$ cat src/rtl/atm_pkg.sv
// Shared key codes, FSM state encoding and error-source tags for the ATM keypad host.
package atm_pkg;

  localparam logic [3:0] KEY_ENTER    = 4'hA;
  localparam logic [3:0] KEY_CANCEL   = 4'hB;
  localparam logic [3:0] KEY_WITHDRAW = 4'hC;
  localparam logic [3:0] KEY_BALANCE  = 4'hD;

  typedef enum logic [2:0] {
    ST_IDLE,
    ST_PIN_ENTRY,
    ST_PIN_CHECK,
    ST_MENU,
    ST_AMT_ENTRY,
    ST_WD_REQ,
    ST_BAL_REQ,
    ST_LOCKED
  } state_e;

  // ERR_ENTRY: short PIN, rejected amount digit or zero amount; ERR_RESPONSE: refusal or timeout.
  typedef enum logic [1:0] {
    ERR_NONE,
    ERR_ENTRY,
    ERR_PIN,
    ERR_RESPONSE
  } err_src_e;

  function automatic logic is_digit(input logic [3:0] code);
    return code <= 4'd9;
  endfunction

endpackage

$ cat src/rtl/atm_keypad_host_if.sv
// Handshake between the keypad host (master) and atm_fsm (slave).
interface atm_keypad_host_if #(
  parameter int AMT_W = 16
);
  logic             confirm;
  logic             pin_right;
  logic             operation;
  logic             bank_type;
  logic [AMT_W-1:0] withdraw_amt;
  logic             allow_transaction;
  logic             show_bal;
  logic             transaction_done;

  modport master (
    output confirm, pin_right, operation, bank_type, withdraw_amt,
    input  allow_transaction, show_bal, transaction_done
  );

  modport slave (
    input  confirm, pin_right, operation, bank_type, withdraw_amt,
    output allow_transaction, show_bal, transaction_done
  );
endinterface

$ cat src/rtl/atm_bcd_accum.sv
// Decimal amount accumulator: value = value*10 + digit, refusing digits that would overflow
// AMT_W bits or exceed AMT_DIGITS entered digits.
module atm_bcd_accum #(
  parameter int AMT_W      = 16,
  parameter int AMT_DIGITS = 5
) (
  input  logic             clk,
  input  logic             rst_n,
  input  logic             clear,
  input  logic             digit_valid,
  input  logic [3:0]       digit,
  output logic [AMT_W-1:0] value,
  output logic             reject
);
  localparam int CNT_W = $clog2(AMT_DIGITS + 1);

  logic [CNT_W-1:0] count;
  logic [AMT_W+3:0] next_val;

  // Four guard bits hold value*10+9 so overflow shows up in the top nibble.
  assign next_val = {4'b0, value} * (AMT_W+4)'(10) + (AMT_W+4)'(digit);
  assign reject   = digit_valid && ((count == CNT_W'(AMT_DIGITS)) || (|next_val[AMT_W+3:AMT_W]));

  // NOTE: sequential state uses non-blocking assignments so every register samples pre-edge values.
  always_ff @(posedge clk or negedge rst_n) begin
    if (!rst_n) begin
      value <= '0;
      count <= '0;
    end else if (clear) begin
      value <= '0;
      count <= '0;
    end else if (digit_valid && !reject) begin
      value <= next_val[AMT_W-1:0];
      count <= count + 1'b1;
    end
  end

endmodule

$ cat src/rtl/atm_keypad_host.sv
// Keypad-side initiator for atm_fsm: PIN check with lockout, amount entry, request handshake.
// Define ATM_HOST_TIMEOUT_EN to abandon requests that see no response within TIMEOUT_CYC cycles.
module atm_keypad_host
  import atm_pkg::*;
#(
  parameter int PIN_DIGITS = 4,
  parameter int AMT_W      = 16,
  parameter int AMT_DIGITS = 5,
  parameter int PIN_TRIES  = 3
`ifdef ATM_HOST_TIMEOUT_EN
  ,
  parameter int TIMEOUT_CYC = 1000
`endif
) (
  input  logic                    clk,
  input  logic                    rst_n,
  input  logic                    key_valid,
  input  logic [3:0]              key_code,
  input  logic [4*PIN_DIGITS-1:0] stored_pin,
  input  logic                    card_bank,
  atm_keypad_host_if.master       atm,
  output logic                    card_locked,
  output logic                    err
);
  localparam int PIN_W  = 4 * PIN_DIGITS;
  localparam int PCNT_W = $clog2(PIN_DIGITS + 1);
  localparam int TRY_W  = $clog2(PIN_TRIES + 1);

  state_e            state;
  err_src_e          err_src;
  logic [PIN_W-1:0]  pin_sr;
  logic [PCNT_W-1:0] pin_cnt;
  logic [TRY_W-1:0]  tries;
  logic              req_first;
  logic              key_digit, cancel_key, acc_clear, acc_valid, acc_reject;
  logic              req_resp, req_fail, timed_out;
  logic [AMT_W-1:0]  acc_value;

  assign key_digit  = key_valid && is_digit(key_code);
  assign cancel_key = key_valid && (key_code == KEY_CANCEL) &&
                      (state inside {ST_IDLE, ST_PIN_ENTRY, ST_MENU, ST_AMT_ENTRY});
  assign acc_clear  = cancel_key || (key_valid && state == ST_MENU && key_code == KEY_WITHDRAW);
  assign acc_valid  = key_digit && state == ST_AMT_ENTRY;
  assign err        = (err_src != ERR_NONE);

  // Refusal is only trusted once atm_fsm has had a cycle to see confirm.
  assign req_resp = (state == ST_WD_REQ && atm.transaction_done) || (state == ST_BAL_REQ && atm.show_bal);
  assign req_fail = !req_resp &&
                    ((state == ST_WD_REQ && !req_first && !atm.allow_transaction) || timed_out);

`ifdef ATM_HOST_TIMEOUT_EN
  localparam int TO_W = $clog2(TIMEOUT_CYC + 1);
  logic [TO_W-1:0] req_cnt;

  assign timed_out = (state inside {ST_WD_REQ, ST_BAL_REQ}) && (req_cnt == TO_W'(TIMEOUT_CYC - 1));

  always_ff @(posedge clk or negedge rst_n) begin
    if (!rst_n) req_cnt <= '0;
    else        req_cnt <= (state inside {ST_WD_REQ, ST_BAL_REQ}) ? req_cnt + 1'b1 : '0;
  end
`else
  assign timed_out = 1'b0;
`endif

  atm_bcd_accum #(.AMT_W(AMT_W), .AMT_DIGITS(AMT_DIGITS)) u_amt (
    .clk(clk), .rst_n(rst_n), .clear(acc_clear), .digit_valid(acc_valid),
    .digit(key_code), .value(acc_value), .reject(acc_reject)
  );

  // NOTE: outputs sit in the async-reset branch, so confirm drops the instant rst_n falls.
  always_ff @(posedge clk or negedge rst_n) begin
    if (!rst_n) begin
      state            <= ST_IDLE;
      err_src          <= ERR_NONE;
      pin_sr           <= '0;
      pin_cnt          <= '0;
      tries            <= '0;
      req_first        <= 1'b0;
      card_locked      <= 1'b0;
      atm.confirm      <= 1'b0;
      atm.pin_right    <= 1'b0;
      atm.operation    <= 1'b0;
      atm.bank_type    <= 1'b0;
      atm.withdraw_amt <= '0;
    end else begin
      err_src   <= ERR_NONE;
      req_first <= 1'b0;
      if (cancel_key) begin
        state         <= ST_IDLE;
        atm.pin_right <= 1'b0;
        pin_sr        <= '0;
        pin_cnt       <= '0;
      end else begin
        case (state)
          ST_IDLE: if (key_digit) begin
            pin_sr  <= PIN_W'(key_code);
            pin_cnt <= PCNT_W'(1);
            state   <= ST_PIN_ENTRY;
          end
          ST_PIN_ENTRY: begin
            if (key_digit && pin_cnt < PCNT_W'(PIN_DIGITS)) begin
              pin_sr  <= {pin_sr[PIN_W-5:0], key_code};
              pin_cnt <= pin_cnt + 1'b1;
            end else if (key_valid && key_code == KEY_ENTER) begin
              if (pin_cnt == PCNT_W'(PIN_DIGITS)) begin
                state <= ST_PIN_CHECK;
              end else begin
                err_src <= ERR_ENTRY;
                pin_sr  <= '0;
                pin_cnt <= '0;
              end
            end
          end
          ST_PIN_CHECK: begin
            pin_sr  <= '0;
            pin_cnt <= '0;
            if (pin_sr == stored_pin) begin
              state         <= ST_MENU;
              atm.pin_right <= 1'b1;
              atm.bank_type <= card_bank;
              tries         <= '0;
            end else begin
              err_src <= ERR_PIN;
              tries   <= tries + 1'b1;
              if (tries == TRY_W'(PIN_TRIES - 1)) begin
                state       <= ST_LOCKED;
                card_locked <= 1'b1;
              end else begin
                state <= ST_PIN_ENTRY;
              end
            end
          end
          ST_MENU: begin
            if (key_valid && key_code == KEY_BALANCE) begin
              state         <= ST_BAL_REQ;
              atm.operation <= 1'b0;
              atm.confirm   <= 1'b1;
              req_first     <= 1'b1;
            end else if (key_valid && key_code == KEY_WITHDRAW) begin
              state <= ST_AMT_ENTRY;
            end
          end
          ST_AMT_ENTRY: begin
            if (acc_valid && acc_reject) begin
              err_src <= ERR_ENTRY;
            end else if (key_valid && key_code == KEY_ENTER) begin
              if (acc_value == '0) begin
                err_src <= ERR_ENTRY;
              end else begin
                state            <= ST_WD_REQ;
                atm.withdraw_amt <= acc_value;
                atm.operation    <= 1'b1;
                atm.confirm      <= 1'b1;
                req_first        <= 1'b1;
              end
            end
          end
          ST_WD_REQ, ST_BAL_REQ: if (req_resp || req_fail) begin
            state         <= ST_MENU;
            atm.confirm   <= 1'b0;
            atm.bank_type <= card_bank;
            if (req_fail) err_src <= ERR_RESPONSE;
          end
          ST_LOCKED: ;
          default: state <= ST_IDLE;
        endcase
      end
    end
  end

endmodule

$ cat src/flat_wrapper.sv
// flat-port wrapper written by rule: the top's interface ports become plain ports
module atm_keypad_host_flat import atm_pkg::*;
#(
  parameter int PIN_DIGITS = 4,
  parameter int AMT_W      = 16,
  parameter int AMT_DIGITS = 5,
  parameter int PIN_TRIES  = 3

)
  (clk, rst_n, key_valid, key_code, stored_pin, card_bank, card_locked, err, atm_confirm, atm_pin_right, atm_operation, atm_bank_type, atm_withdraw_amt, atm_allow_transaction, atm_show_bal, atm_transaction_done);
  atm_keypad_host_if #(.AMT_W(AMT_W)) atm_i ();
  input  logic clk;
  input  logic rst_n;
  input  logic key_valid;
  input  logic [3:0] key_code;
  input  logic [4*PIN_DIGITS-1:0] stored_pin;
  input  logic card_bank;
  output logic card_locked;
  output logic err;
  output wire logic [$bits(atm_i.confirm)-1:0] atm_confirm;
  output wire logic [$bits(atm_i.pin_right)-1:0] atm_pin_right;
  output wire logic [$bits(atm_i.operation)-1:0] atm_operation;
  output wire logic [$bits(atm_i.bank_type)-1:0] atm_bank_type;
  output wire logic [$bits(atm_i.withdraw_amt)-1:0] atm_withdraw_amt;
  input wire logic [$bits(atm_i.allow_transaction)-1:0] atm_allow_transaction;
  input wire logic [$bits(atm_i.show_bal)-1:0] atm_show_bal;
  input wire logic [$bits(atm_i.transaction_done)-1:0] atm_transaction_done;
  assign atm_confirm = atm_i.confirm;
  assign atm_pin_right = atm_i.pin_right;
  assign atm_operation = atm_i.operation;
  assign atm_bank_type = atm_i.bank_type;
  assign atm_withdraw_amt = atm_i.withdraw_amt;
  assign atm_i.allow_transaction = atm_allow_transaction;
  assign atm_i.show_bal = atm_show_bal;
  assign atm_i.transaction_done = atm_transaction_done;
  atm_keypad_host #(.PIN_DIGITS(PIN_DIGITS), .AMT_W(AMT_W), .AMT_DIGITS(AMT_DIGITS), .PIN_TRIES(PIN_TRIES)) u_core (.clk(clk), .rst_n(rst_n), .key_valid(key_valid), .key_code(key_code), .stored_pin(stored_pin), .card_bank(card_bank), .atm(atm_i), .card_locked(card_locked), .err(err));
endmodule
$ cat config.mk
export PLATFORM = asap7
export DESIGN_NAME = atm_keypad_host_flat
export DESIGN_NICKNAME = d
export VERILOG_FILES = /design/src/rtl/atm_pkg.sv /design/src/rtl/atm_keypad_host_if.sv /design/src/rtl/atm_bcd_accum.sv /design/src/rtl/atm_keypad_host.sv /design/src/flat_wrapper.sv
export SDC_FILE = /design/constraint.sdc
export NUM_CORES = 1
export LEC_CHECK = 0
export ABC_AREA = 1
export BUFFER_PORTS_ARGS = -buffer_cell BUFx4_ASAP7_75t_R
export CORE_UTILIZATION = 25
export CORNER = TC
export CTS_CLUSTER_SIZE = 25
export DETAILED_ROUTE_END_ITERATION = 10
export HOLD_SLACK_MARGIN = 8.0
export PLACE_DENSITY_LB_ADDON = 0.25
export SLEW_MARGIN = 20
export SYNTH_ARGS = -nofsm -noshare
export SYNTH_HDL_FRONTEND = slang
export SYNTH_SLANG_ARGS = --single-unit
$ cat constraint.sdc
# times in ps, capacitances in fF
create_clock -name clk -period 555 [get_ports clk]
set_input_delay 83.25 -clock clk [delete_from_list [all_inputs] [get_ports clk]]
set_output_delay 83.25 -clock clk [all_outputs]
set_load 5 [all_outputs]
Word-level counts from Yosys, hierarchy flattened
Cells that the tools add are included.
{"block": "classes", "add_sub_neg": 4, "multipliers": 1, "div_mod_pow": 0, "n_lt_le_gt_ge": 2, "n_eq_ne": 31, "shift": 0, "muxes": 61, "bitwise_logic": 4, "reduce_logical": 49}
{"op": "$mux 16", "n": 7}
{"op": "$mux 3", "n": 19}
{"op": "$pmux 16 s3", "n": 1}
{"op": "$add 20x4->20", "n": 1}
{"op": "$mul 16x3->19 const B", "n": 1}
{"op": "$logic_and 1x1->1", "n": 18}
{"op": "$mux 1", "n": 18}
{"op": "$mux 2", "n": 9}
{"op": "$ne 3x2->1 const B", "n": 6}
{"op": "$pmux 3 s6", "n": 1}
{"op": "$eq 16x16->1", "n": 1}
{"op": "$eq 4x4->1 const B", "n": 4}
{"op": "$logic_not 16->1", "n": 1}
{"op": "$eq 3x3->1 const B", "n": 5}
{"op": "$ne 4x3->1 const B", "n": 3}
{"op": "$reduce_and 4->1", "n": 3}
{"op": "$reduce_bool 2->1", "n": 6}
{"op": "$reduce_and 10->1", "n": 1}
{"op": "$pmux 3 s3", "n": 1}
{"op": "$ne 2x2->1 const B", "n": 4}
{"op": "$pmux 2 s4", "n": 1}
{"op": "$reduce_bool 4->1", "n": 2}
{"op": "$reduce_and 7->1", "n": 1}
{"op": "$reduce_bool 7->1", "n": 1}
{"op": "other kinds (21)", "n": 37}
{"block": "word_totals", "register_bits": 67, "latch_bits": 0, "ram_bits": 0, "rom_bits": 0, "inputBits": 27, "output_inout_bits": 22, "elab_cells": 166, "n_memories": 0}

Logic depth before layout (Yosys ltp)
Gate-level depths: netlist (run 1).
{"block": "depth", "depth_word": 9, "mapped_depth": 18, "ltp_nobuf": 18}

By module
From an unflattened synthesis (run 1), not the netlist that was laid out.
{"block": "unflattened", "hier_cells": 713, "hier_area_um2": 90.950}
{"mod": "atm_keypad_host", "instances": 1, "cells_each": 358, "area_each_um2": 49.018, "seq_area_each_um2": 18.196}
{"mod": "atm_bcd_accum", "instances": 1, "cells_each": 355, "area_each_um2": 41.932, "seq_area_each_um2": 7.203}

Worst setup path before layout (run 1)
Ideal clock, no wire load.
{"block": "synth_timing", "path_type": "register to register", "from": "register u_core.u_amt.value[2]", "to": "register u_core.u_amt.value[12]", "setup_ps": 8.5, "arrival_ps": 467.7, "required_time_ps": 546.5, "slack_ps": 78.9, "stages_incl_launch_ff": 17, "period_less_slack_ps": 476.1, "path_cell_list": "DFFASRHQNx1 NOR2x2 INVx2 FAx1 OA21x2 OA21x2 AND2x2 NAND2x1 NOR2x1 NAND3x1 NOR2x2 NAND3x2 OAI21x1 NOR2x2 NOR2x2 BUFx6f AO22x2"}
{"block": "synth_via", "elab_chain_len": 8, "word_cells_on_any_way": 10}
{"item": "start, declared", "line": "atm_bcd_accum.sv:12", "rtl": "output logic [AMT_W-1:0] value,"}
{"item": "start signal, assigned", "line": "atm_bcd_accum.sv:33", "rtl": "value <= next_val[AMT_W-1:0];"}
{"item": "$mul 16x3->19 *", "line": "atm_bcd_accum.sv:21", "rtl": "assign next_val = {4'b0, value} * (AMT_W+4)'(10) + (AMT_W+4)'(digit);"}
{"item": "$add 20x4->20 *", "line": "atm_bcd_accum.sv:21"}
{"item": "$reduce_or 4->1", "line": "atm_bcd_accum.sv:22", "rtl": "assign reject = digit_valid && ((count == CNT_W'(AMT_DIGITS)) || (|next_val[AMT_W+3:AMT_W]));"}
{"item": "$logic_or 1x1->1", "line": "atm_bcd_accum.sv:22"}
{"item": "$logic_and 1x1->1", "line": "atm_bcd_accum.sv:22"}
{"item": "$logic_not 1->1", "line": "atm_bcd_accum.sv:32", "rtl": "end else if (digit_valid && !reject) begin"}
{"item": "$logic_and 1x1->1", "line": "atm_bcd_accum.sv:32"}
{"item": "$reduce_bool 2->1 (no source line)"}
Mark *: on every way between the ends. The rest lies on a longest branch, timed or not. The select of a mux whose other input is x is not followed.
A chain may end at the register's enable or synchronous reset.

Final worst setup path (run 1)
{"block": "layout_timing", "from": "register u_core.u_amt.value[2]", "to": "register u_core.u_amt.value[9]"}
Same word-level chain as after synthesis.

==> flow_summary.ini, run 1 <==
[clock_tree]
htreeDepth = 3
cts_resized = 0
clk_pin_slew_worst_paths_ps = 23
clk_path_buf_depth = 2
cts_sinks = 67
cts_buffers = 9
cts_tree = built
cts_hold_buf = 0
insertion_delay_ps = 64
ctsRootBufferMaster = BUFx4
postCtsSetupBuffers = 0

[worst_hold_path]
min_path_type = in -> async

[place]
postPlaceCellArea_um2 = 87.3
place_hpwl_um = 1220
gp_congestion = 0.543
port_buffers = 48

[critical_path]
critPathBufInv = 2
start_kind = register
crit_slowest_cell = DFFASRHQNx1
critPathMaxFanout = 16
critPathTopFamily = simple AND/OR/NAND/NOR gates
path_common_cell = NOR2x2
cp_cell_sequence = NOR2x2 -> INVx2 -> FAx1 -> OA21x2 -> OA21x2 -> AND2x2 -> NAND2x1 -> NOR2x1 -> NAND3x1 -> NOR2x2 -> NAND3x2 -> OAI21x1 -> NOR2x2 -> NOR2x2 -> INVx1 -> OAI21x1
cp.required_ps = 598
crit_arrival_ps = 553
critPathKind = reg -> reg
end_kind = register
max_stage_delay_ps = 84

[floorplanning]
die_x_um = 19.5
fp-row-count = 64
ioPinCount = 49
dieArea_um2 = 381
dieHeight_um = 19.5
core-area_um2 = 302
start_util_pct = 25.4

[synth]
synth.avg_cell_area_um2 = 0.128
syn-cell-area_um2 = 76.8
synth_cell_type_count = 35
synth-seq-area-share_pct = 33.1
synth_cells = 598
yosys_warnings = 1
synth.area.top_cells = DFFASRHQNx1 33%, XOR2x2 11%, NOR2x1 7.2%
netlist.area_leader.share_pct = 33.1
yosysTopAreaCell = DFFASRHQNx1
ys_ff_latch = 67

[power_and_ir_drop]
switching_share_pct = 45.0
p_comb_share_pct = 63.7
p_sw_w = 0.000419
vdd_drop_max_mv = 1.88
p_int_w = 0.000512
p_per_area_nw_per_um2 = 10500
clockPowerShare_pct = 11.2
p_leak_nw = 66.0
seqPwrFrac_pct = 25.1

[detailed_routing]
wl_um = 1530
wl_per_cell_um = 1.82
ant_nets = 0
m4_length_um = 80
route.detailed.drc = 0
routed-wl-m3_um = 704
dr.pass1.iters = 4
drt_iter0_markers = 128
vias = 5096
highest_layer = M5
wl_m2_um = 713
vias_per_cell = 6.04

[layout]
stdcell_area_um2 = 89.0
diodes = 0
final_common_cell = INVx1
layout_common_cells = 111 x INVx1, 67 x DFFASRHQNx1, 67 x TIEHIx1
drive_above_1_share_pct = 27.0
syn_to_final_growth_pct = 16.0
nFillCells = 1485
fin_nets = 744

[grt]
grt_pass1_vias = 4756
track_usage_pct = 5.07
overflow = 0
grt_max_degree = 68
grt_pass1_wl_um = 2480

[sta]
fmaxAchievable_mhz = 1960
rsz0062_at_grt = no
finalCritPeriodShare_pct = 92.0
slew_headroom_pct = 37.7
period_minus_slack_ps = 511
worst_slew_pin_slew_ps = 199
setup_viol = 0
drv_slew = 0
hold_viol = 0
finalSetupTns_ps = 0
fin_skew_ps = 4.65

[outcome]
status = finished, final reports clean

[run]
maxCapViolCount = 0
[logic make-up (layout without fill, tap and decap cells)]
| logic type | after synthesis | in the layout | synth area share (%) |
|---|---|---|---|
| xor gates and xnor gates | 62 | 62 | 13.0 |
| AOI/OAI and AO/OA | 127 | 127 | 18.3 |
| and+or+nand+nor | 205 | 205 | 25.8 |
| DFF | 67 | 67 | 33.1 |
| adders and majority gates | 4 | 4 | 1.06 |
| other | 1 | 67 | 0.0570 |
| buffers and inverters | 132 | 184 | 8.70 |
[area by class of cell]
type	instances	area, um2	share of cell area (%)
clock buffers	13	1.65	1.85
clock inverters	1	0.0729	0.0819
inverters	115	5.09	5.71
multi-input cells	398	44.7	50.2
flip-flops and latches	67	25.4	28.5
well taps	128	3.73	4.19
tie cells	67	2.93	3.29
repair buffers	55	5.51	6.19
[sequential cells by signal (all words and copies together) (netlist names)]
register and cells:
u_core.atm.operation 1, u_core.atm.pin_right 1, u_core.atm.withdraw_amt 16, u_core.req_first 1
u_core.u_amt.count 3, u_core.atm.confirm 1, u_core.atm.bank_type 1, u_core.pin_sr 16
u_core.card_locked 1, u_core.err_src 2, u_core.tries 2, u_core.u_amt.value 16
u_core.pin_cnt 3, u_core.state 3
[metrics by stage]
step	power, W	hold slack (ps)	setup slack, ps	util (%)	std cells
CTS	0.000941	45.1	40.3	29.5	844
global route	0.000975	42.7	14.9	29.5	844
floorplan	0.000752	53.9	78.9	-	664
finish	0.000931	39.9	44.4	29.5	844
global placement	0.000836	56.3	39.6	28.9	830
detailed placement	0.000834	56.4	35.6	28.9	830
[metal layers]
layer	GRT usage, %	up-vias
M1	-	2064
M2	12.6	2849
M3	9.47	153
M6	0	0
M7	0	-
M5	1.25	0
M4	1.46	30
[power groups by stage]
stage | clock network (W) | registers, W | logic, W
3_3_place_gp | 0 | 0.000238 | 0.000598
2_1_floorplan | 0 | 0.000220 | 0.000532
6_report | 0.000105 | 0.000234 | 0.000593
4_1_cts | 0.000107 | 0.000235 | 0.000599
5_1_grt | 0.000112 | 0.000238 | 0.000625
3_5_place_dp | 0 | 0.000239 | 0.000596
[cell usage after synthesis]
| cell | number |
|---|---|
| AND2x2 | 21 |
| AND3x1 | 21 |
| AND4x1 | 3 |
| AND5x1 | 4 |
| AO21x1 | 34 |
| AO221x1 | 2 |
| AO22x1 | 4 |
| AO22x2 | 9 |
| AO32x1 | 15 |
| AOI211x1 | 2 |
| AOI21x1 | 18 |
| BUFx2 | 9 |
| BUFx3 | 4 |
| BUFx6f | 4 |
| DFFASRHQNx1 | 67 |
| FAx1 | 4 |
| INVx1 | 111 |
| INVx2 | 4 |
| NAND2x1 | 57 |
| NAND2x2 | 1 |
| NAND3x1 | 11 |
| NAND3x2 | 1 |
| NOR2x1 | 63 |
| NOR2x2 | 7 |
| NOR3x1 | 2 |
| OA211x2 | 3 |
| OA21x2 | 19 |
| OAI21x1 | 21 |
| OR3x1 | 8 |
| OR4x1 | 5 |
| OR5x1 | 1 |
| TIEHIx1 | 1 |
| XNOR2x2 | 8 |
| XOR2x1 | 3 |
| XOR2x2 | 51 |
[path summary, 6_finish.rpt]
check	start	to	slack (ps)	cells past startpoint
max	u_core.u_amt.value[2]	u_core.u_amt.value[9]	44	16
min	rst_n	u_core.pin_sr[11]	40	1
max reg2reg	u_core.u_amt.value[2]	u_core.u_amt.value[9]	44	16
min reg2reg	u_core.card_locked	u_core.card_locked	57	1
max in group asynchronous	rst_n	u_core.atm.withdraw_amt[14]	453	1
min in group clk	card_bank	u_core.atm.bank_type	48	2
Note: power is estimated with default switching activity, not from simulation.
==> run 2: changes to the inputs <==
Settings changed: REMOVE_ABC_BUFFERS from default to 1.
==> flow_summary.ini, run 2 (synthesis gave the netlist of run 1 again) <==
[detailed_routing]
drt_iter0_markers = 119
wl_per_cell_um = 1.77
ant_nets = 0
wl_um = 1500
dr.pass1.iters = 4
route.detailed.drc = 0
vias_per_cell = 5.98
vias = 5057

[critical_path]
r2r_cells = 16
critPathMaxFanout = 17
worstSetupStartpoint = u_core.u_amt.value[2]
end_kind = register
start_kind = register
critPathKind = reg -> reg
crit_arrival_ps = 567
timing.rr.end = u_core.u_amt.count[1]
cp.required_ps = 611
regToRegSetupSlack_ps = 44
r2r-start = u_core.u_amt.value[2]
cp-endpoint = u_core.u_amt.count[1]

[clock_tree]
cts_resized = 0
clk_pin_slew_worst_paths_ps = 27
cts_sinks = 67
cts_tree = built
insertion_delay_ps = 66
cts_hold_buf = 0
cts_buffers = 9
htreeDepth = 3
ctsRootBufferMaster = BUFx4
clk_path_buf_depth = 2
postCtsSetupBuffers = 0

[layout]
seq_area_um2 = 25.4
layout_common_cells = 111 x INVx1, 67 x DFFASRHQNx1, 67 x TIEHIx1
multi_input_area_um2 = 44.7
syn_to_final_growth_pct = 16.1
nFillCells = 1497
final_common_cell = INVx1
stdcell_area_um2 = 89.1
fin_nets = 744
diodes = 0
drive_above_1_share_pct = 27.2
largestRegisters = u_core.atm.withdraw_amt (16), u_core.pin_sr (16), u_core.u_amt.value (16)

[power_and_ir_drop]
p_sw_w = 0.000428
clockPowerShare_pct = 10.5
p_total_w = 0.000922
switching_share_pct = 46.5
p_comb_share_pct = 64.2
vdd_drop_max_mv = 2.07
seqPwrFrac_pct = 25.3
p_leak_nw = 65.7
p_per_area_nw_per_um2 = 10300
p_int_w = 0.000493

[sta]
hold_ws_ps = 40.6
hold_viol = 0
worst_slew_pin_slew_ps = 172
slew_headroom_pct = 46.3
fin_skew_ps = 5.79
drv_slew = 0
finalCritPeriodShare_pct = 92.0
period_minus_slack_ps = 511
rsz0062_at_grt = no
fmaxAchievable_mhz = 1960
setup_viol = 0
finalSetupTns_ps = 0

[place]
port_buffers = 48
postPlaceCellArea_um2 = 87.3
place_hpwl_um = 1210
gp_congestion = 0.530

[floorplanning]
fp-row-count = 64
dieHeight_um = 19.5
core-area_um2 = 302
die_x_um = 19.5
ioPinCount = 49
start_util_pct = 25.4
dieArea_um2 = 381

[grt]
overflow = 0
grt_pass1_wl_um = 2470
grt_max_degree = 68
grt_pass1_vias = 4894
track_usage_pct = 5.04

[run]
maxCapViolCount = 0

[outcome]
status = finished, final reports clean

[worst_hold_path]
min_path_type = in -> async
-- run 2: cell types whose count changed in the layout (fill, tap and decap cells not counted), sizes merged --
cell / before / now
INV: 116 / 120
CKINVDC: 0 / 1
BUF: 68 / 65
-- run 2: how the worst min path moves through the flow --
stage                             startpoint                   end  slack (ps)  cells after the start
after floorplan           u_core.card_locked    u_core.card_locked          54                      1
after global placement    u_core.card_locked    u_core.card_locked          56                      1
after detailed placement  u_core.card_locked    u_core.card_locked          57                      1
after CTS                          card_bank  u_core.atm.bank_type          42                      2
after global routing               card_bank  u_core.atm.bank_type          40                      2
final                                  rst_n     u_core.pin_sr[12]          41                      1
-- run 2: critical path, cell delays in order (launching register included) --
cell and delay, ps:
DFFASRHQNx1 86, NOR2x2 23, INVx2 16, FAx1 62, OA21x2 31, OA21x2 19, AND2x2 23, NAND2x1 15
NOR2x1 24, NAND3x1 27, NOR2x2 23, NAND3x2 19, OAI21x1 28, NOR2x2 21, BUFx3 36, AND3x1 35
NOR3x1 12
-- run 2: layout make-up --
class | instances | share of cell area (%)
clock inverter | 6 | 0.900
tap | 128 | 4.19
tie | 67 | 3.29
inverter | 115 | 5.71
timing repair buffer | 55 | 6.18
multi-input combinational | 398 | 50.1
clock buffer | 10 | 1.11
sequential | 67 | 28.5
-- run 2: power groups by stage --
stage | registers [W] | logic (W) | clock network [W]
after CTS | 0.000234 | 0.000599 | 0.0000990
after detailed placement | 0.000238 | 0.000597 | 0
final | 0.000233 | 0.000592 | 0.0000967
after global placement | 0.000238 | 0.000599 | 0
after global routing | 0.000238 | 0.000625 | 0.000104
after floorplan | 0.000234 | 0.000500 | 0
-- run 2: through the flow --
step / instances / util, % / setup WS, ps
4_1_cts: 846 / 29.5 / 41.4
6_report: 846 / 29.5 / 44.2
3_3_place_gp: 830 / 28.9 / 39.5
5_1_grt: 846 / 29.5 / 12.9
3_5_place_dp: 830 / 28.9 / 37.5
2_1_floorplan: 647 / - / 39.9
-- run 2: routing by layer --
layer | vias up | global-route usage [%] | wire length (um)
M1 | 2066 | - | -
M2 | 2815 | 12.3 | 686
M3 | 143 | 9.60 | 707
M4 | 33 | 1.47 | 76
M5 | 0 | 1.22 | 30
M6 | 0 | 0 | 0
M7 | - | 0 | 0
==> run 3: changes to the inputs <==
Settings changed: CORE_MARGIN from default to 0.5, SYNTH_HIERARCHICAL from default to 1, SYNTH_MINIMUM_KEEP_SIZE from default to 0.
==> flow_summary.ini, run 3 <==
[detailed_routing]
vias = 5787
dr.pass1.iters = 4
wl_per_cell_um = 1.79
route.detailed.drc = 0
ant_nets = 0
wl_um = 1730
drt_iter0_markers = 99
vias_per_cell = 5.98

[sta]
hold_viol = 0
finalCritPeriodShare_pct = 94.5
fin_skew_ps = 5.45
worst_slew_pin_slew_ps = 178
rsz0062_at_grt = no
period_minus_slack_ps = 524
fmaxAchievable_mhz = 1910
finalSetupTns_ps = 0
setup_viol = 0
slew_headroom_pct = 44.5
drv_slew = 0

[layout]
diodes = 0
syn_to_final_growth_pct = 12.8
largestRegisters = u_core/atm.withdraw_amt (16), u_core/pin_sr (16), u_core/u_amt/value (16)
fin_util_pct = 28.6
multi_input_area_um2 = 57.9
layout_common_cells = 114 x NAND2x1, 102 x NOR2x1, 95 x INVx1
nFillCells = 1745
seq_area_um2 = 25.4
drive_above_1_share_pct = 25.0
stdcell_count = 968
fin_nets = 853
final_common_cell = NAND2x1
stdcell_area_um2 = 103

[clock_tree]
insertion_delay_ps = 65
cts_tree = built
cts_sinks = 67
clk_pin_slew_worst_paths_ps = 24
cts_hold_buf = 0
cts_buffers = 9
htreeDepth = 3
clk_path_buf_depth = 2
ctsRootBufferMaster = BUFx4

[critical_path]
cp_cell_sequence = FAx1 -> NAND2x1 -> NOR2x1 -> NAND3x1 -> NAND2x1 -> XNOR2x2 -> NOR2x1 -> INVx1 -> NOR2x1 -> OAI21x1 -> OAI21x1 -> NAND2x1 -> NAND2x1
max_stage_delay_ps = 109
crit_slowest_cell = FAx1
start_kind = register
end_kind = register
critPathBufInv = 1
crit_arrival_ps = 570
cp.required_ps = 600
path_common_cell = NAND2x1
critPathMaxFanout = 9
critPathTopFamily = simple AND/OR/NAND/NOR gates
critPathKind = reg -> reg

[place]
port_buffers = 48
place_hpwl_um = 1390
dp_cells = 951
postPlaceCellArea_um2 = 101
gp_congestion = 0.518

[outcome]
status = finished, final reports clean

[synth]
synthSimpleGateAreaFrac_pct = 31.1
syn-cell-area_um2 = 91.0
synth_ff_type = DFFASRHQNx1
netlist.area_leader.share_pct = 27.9
synth-seq-area-share_pct = 27.9
ys_ff_latch = 67
ys_async_sr_fraction_pct = 100
synth.area.top_cells = DFFASRHQNx1 28%, NAND2x1 11%, XOR2x2 11%
synth_commonest_cells = 114 x NAND2x1, 102 x NOR2x1, 95 x INVx1
synth_comb_area_leader = simple AND/OR/NAND/NOR gates
yosys_warnings = 34
synth_cell_type_count = 36
synthXorXnorAreaFrac_pct = 14.9
synth_cells = 713
synthAdderAreaFrac_pct = 0.673
synth_most_common_cell = NAND2x1
yosysTopAreaCell = DFFASRHQNx1
synth.avg_cell_area_um2 = 0.128
synth_compound_area_share_pct = 17.0

[grt]
track_usage_pct = 5.38
grt_pass1_wl_um = 2760
grt_pass1_vias = 5448
overflow = 0
grt_max_degree = 68

[floorplanning]
ioPinCount = 49
start_util_pct = 25.3
die_x_um = 20.1
fp-row-count = 70
core-area_um2 = 359
dieArea_um2 = 403
dieHeight_um = 20.1

[run]
maxCapViolCount = 0

[worst_hold_path]
min_path_type = in -> async

[power_and_ir_drop]
p_leak_nw = 76.0
vdd_drop_max_mv = 1.98
p_total_w = 0.00101
p_per_area_nw_per_um2 = 9860
-- run 3: changes by cell type in the layout (fill, tap and decap cells not counted), sizes merged, moves of 13 or more --
cell   before  now
NAND2      58  118
AO32       15    0
AOI21      18   32
OA21       19    6
XNOR2       8   21
NOR2       70  111
OAI22       0   13
AO22       13    0
OAI21      21   53
-- run 3: logic make-up (layout without fill, tap and decap cells) --
| group | Yosys count | after routing |
|---|---|---|
| buf+inv | 128 | 178 |
| flops | 67 | 67 |
| xor+xnor | 84 | 84 |
| other cells | 2 | 67 |
| fa+ha+maj | 3 | 3 |
| compound gates | 137 | 137 |
| simple gates | 292 | 292 |
-- run 3: power by group --
part           internal, W  leakage, nW  switching (W)
registers         0.000180         11.1      0.0000707
logic             0.000284         62.8       0.000372
clock network    0.0000469         2.11      0.0000586
-- run 3: timing repair --
item | in CTS | in global routing
endpoints found under the setup margin | 0 | 5
setup buffers | 0 | 1
resized for setup | 0 | 0
-- run 3: per-stage QoR --
step / worst slack, ps / hold WS (ps)
2_1_floorplan: 20.7 / 56.5
3_3_place_gp: 27.2 / 58.6
3_5_place_dp: 18.1 / 58.6
4_1_cts: 19.9 / 44.2
5_1_grt: 2.13 / 42.4
6_report: 30.5 / 46.3
-- run 3: layout make-up --
type / instances / share of cell area [%]
clock buffers: 11 / 1.26
clock inverters: 5 / 0.412
inverters: 105 / 4.79
repair buffers: 57 / 5.54
tie cells: 67 / 2.86
well taps: 140 / 3.98
multi-input cells: 516 / 56.4
flip-flops and latches: 67 / 24.7
-- run 3: path summary, 6_finish.rpt --
check,start,end,slack (ps),cells past startpoint
max,u_core/u_amt/value[14],u_core/u_amt/value[1],31,13
max in group asynchronous,rst_n,u_core/atm.withdraw_amt[15],461,1
min in group clk,card_bank,u_core/atm.bank_type,47,3
max reg2reg,u_core/u_amt/value[14],u_core/u_amt/value[1],31,13
min,rst_n,u_core/atm.bank_type,46,1
min reg2reg,u_core/pin_sr[13],u_core/pin_sr[13],58,1
-- run 3: metal layers --
layer  share of wire [%]  track usage, %  wire length (um)
M2                    43            12.5               740
M3                    52            11.5               905
M4                   3.8            1.07                65
M5                   1.3           0.990                22
M6                     0               0                 0
M7                     0               0                 0
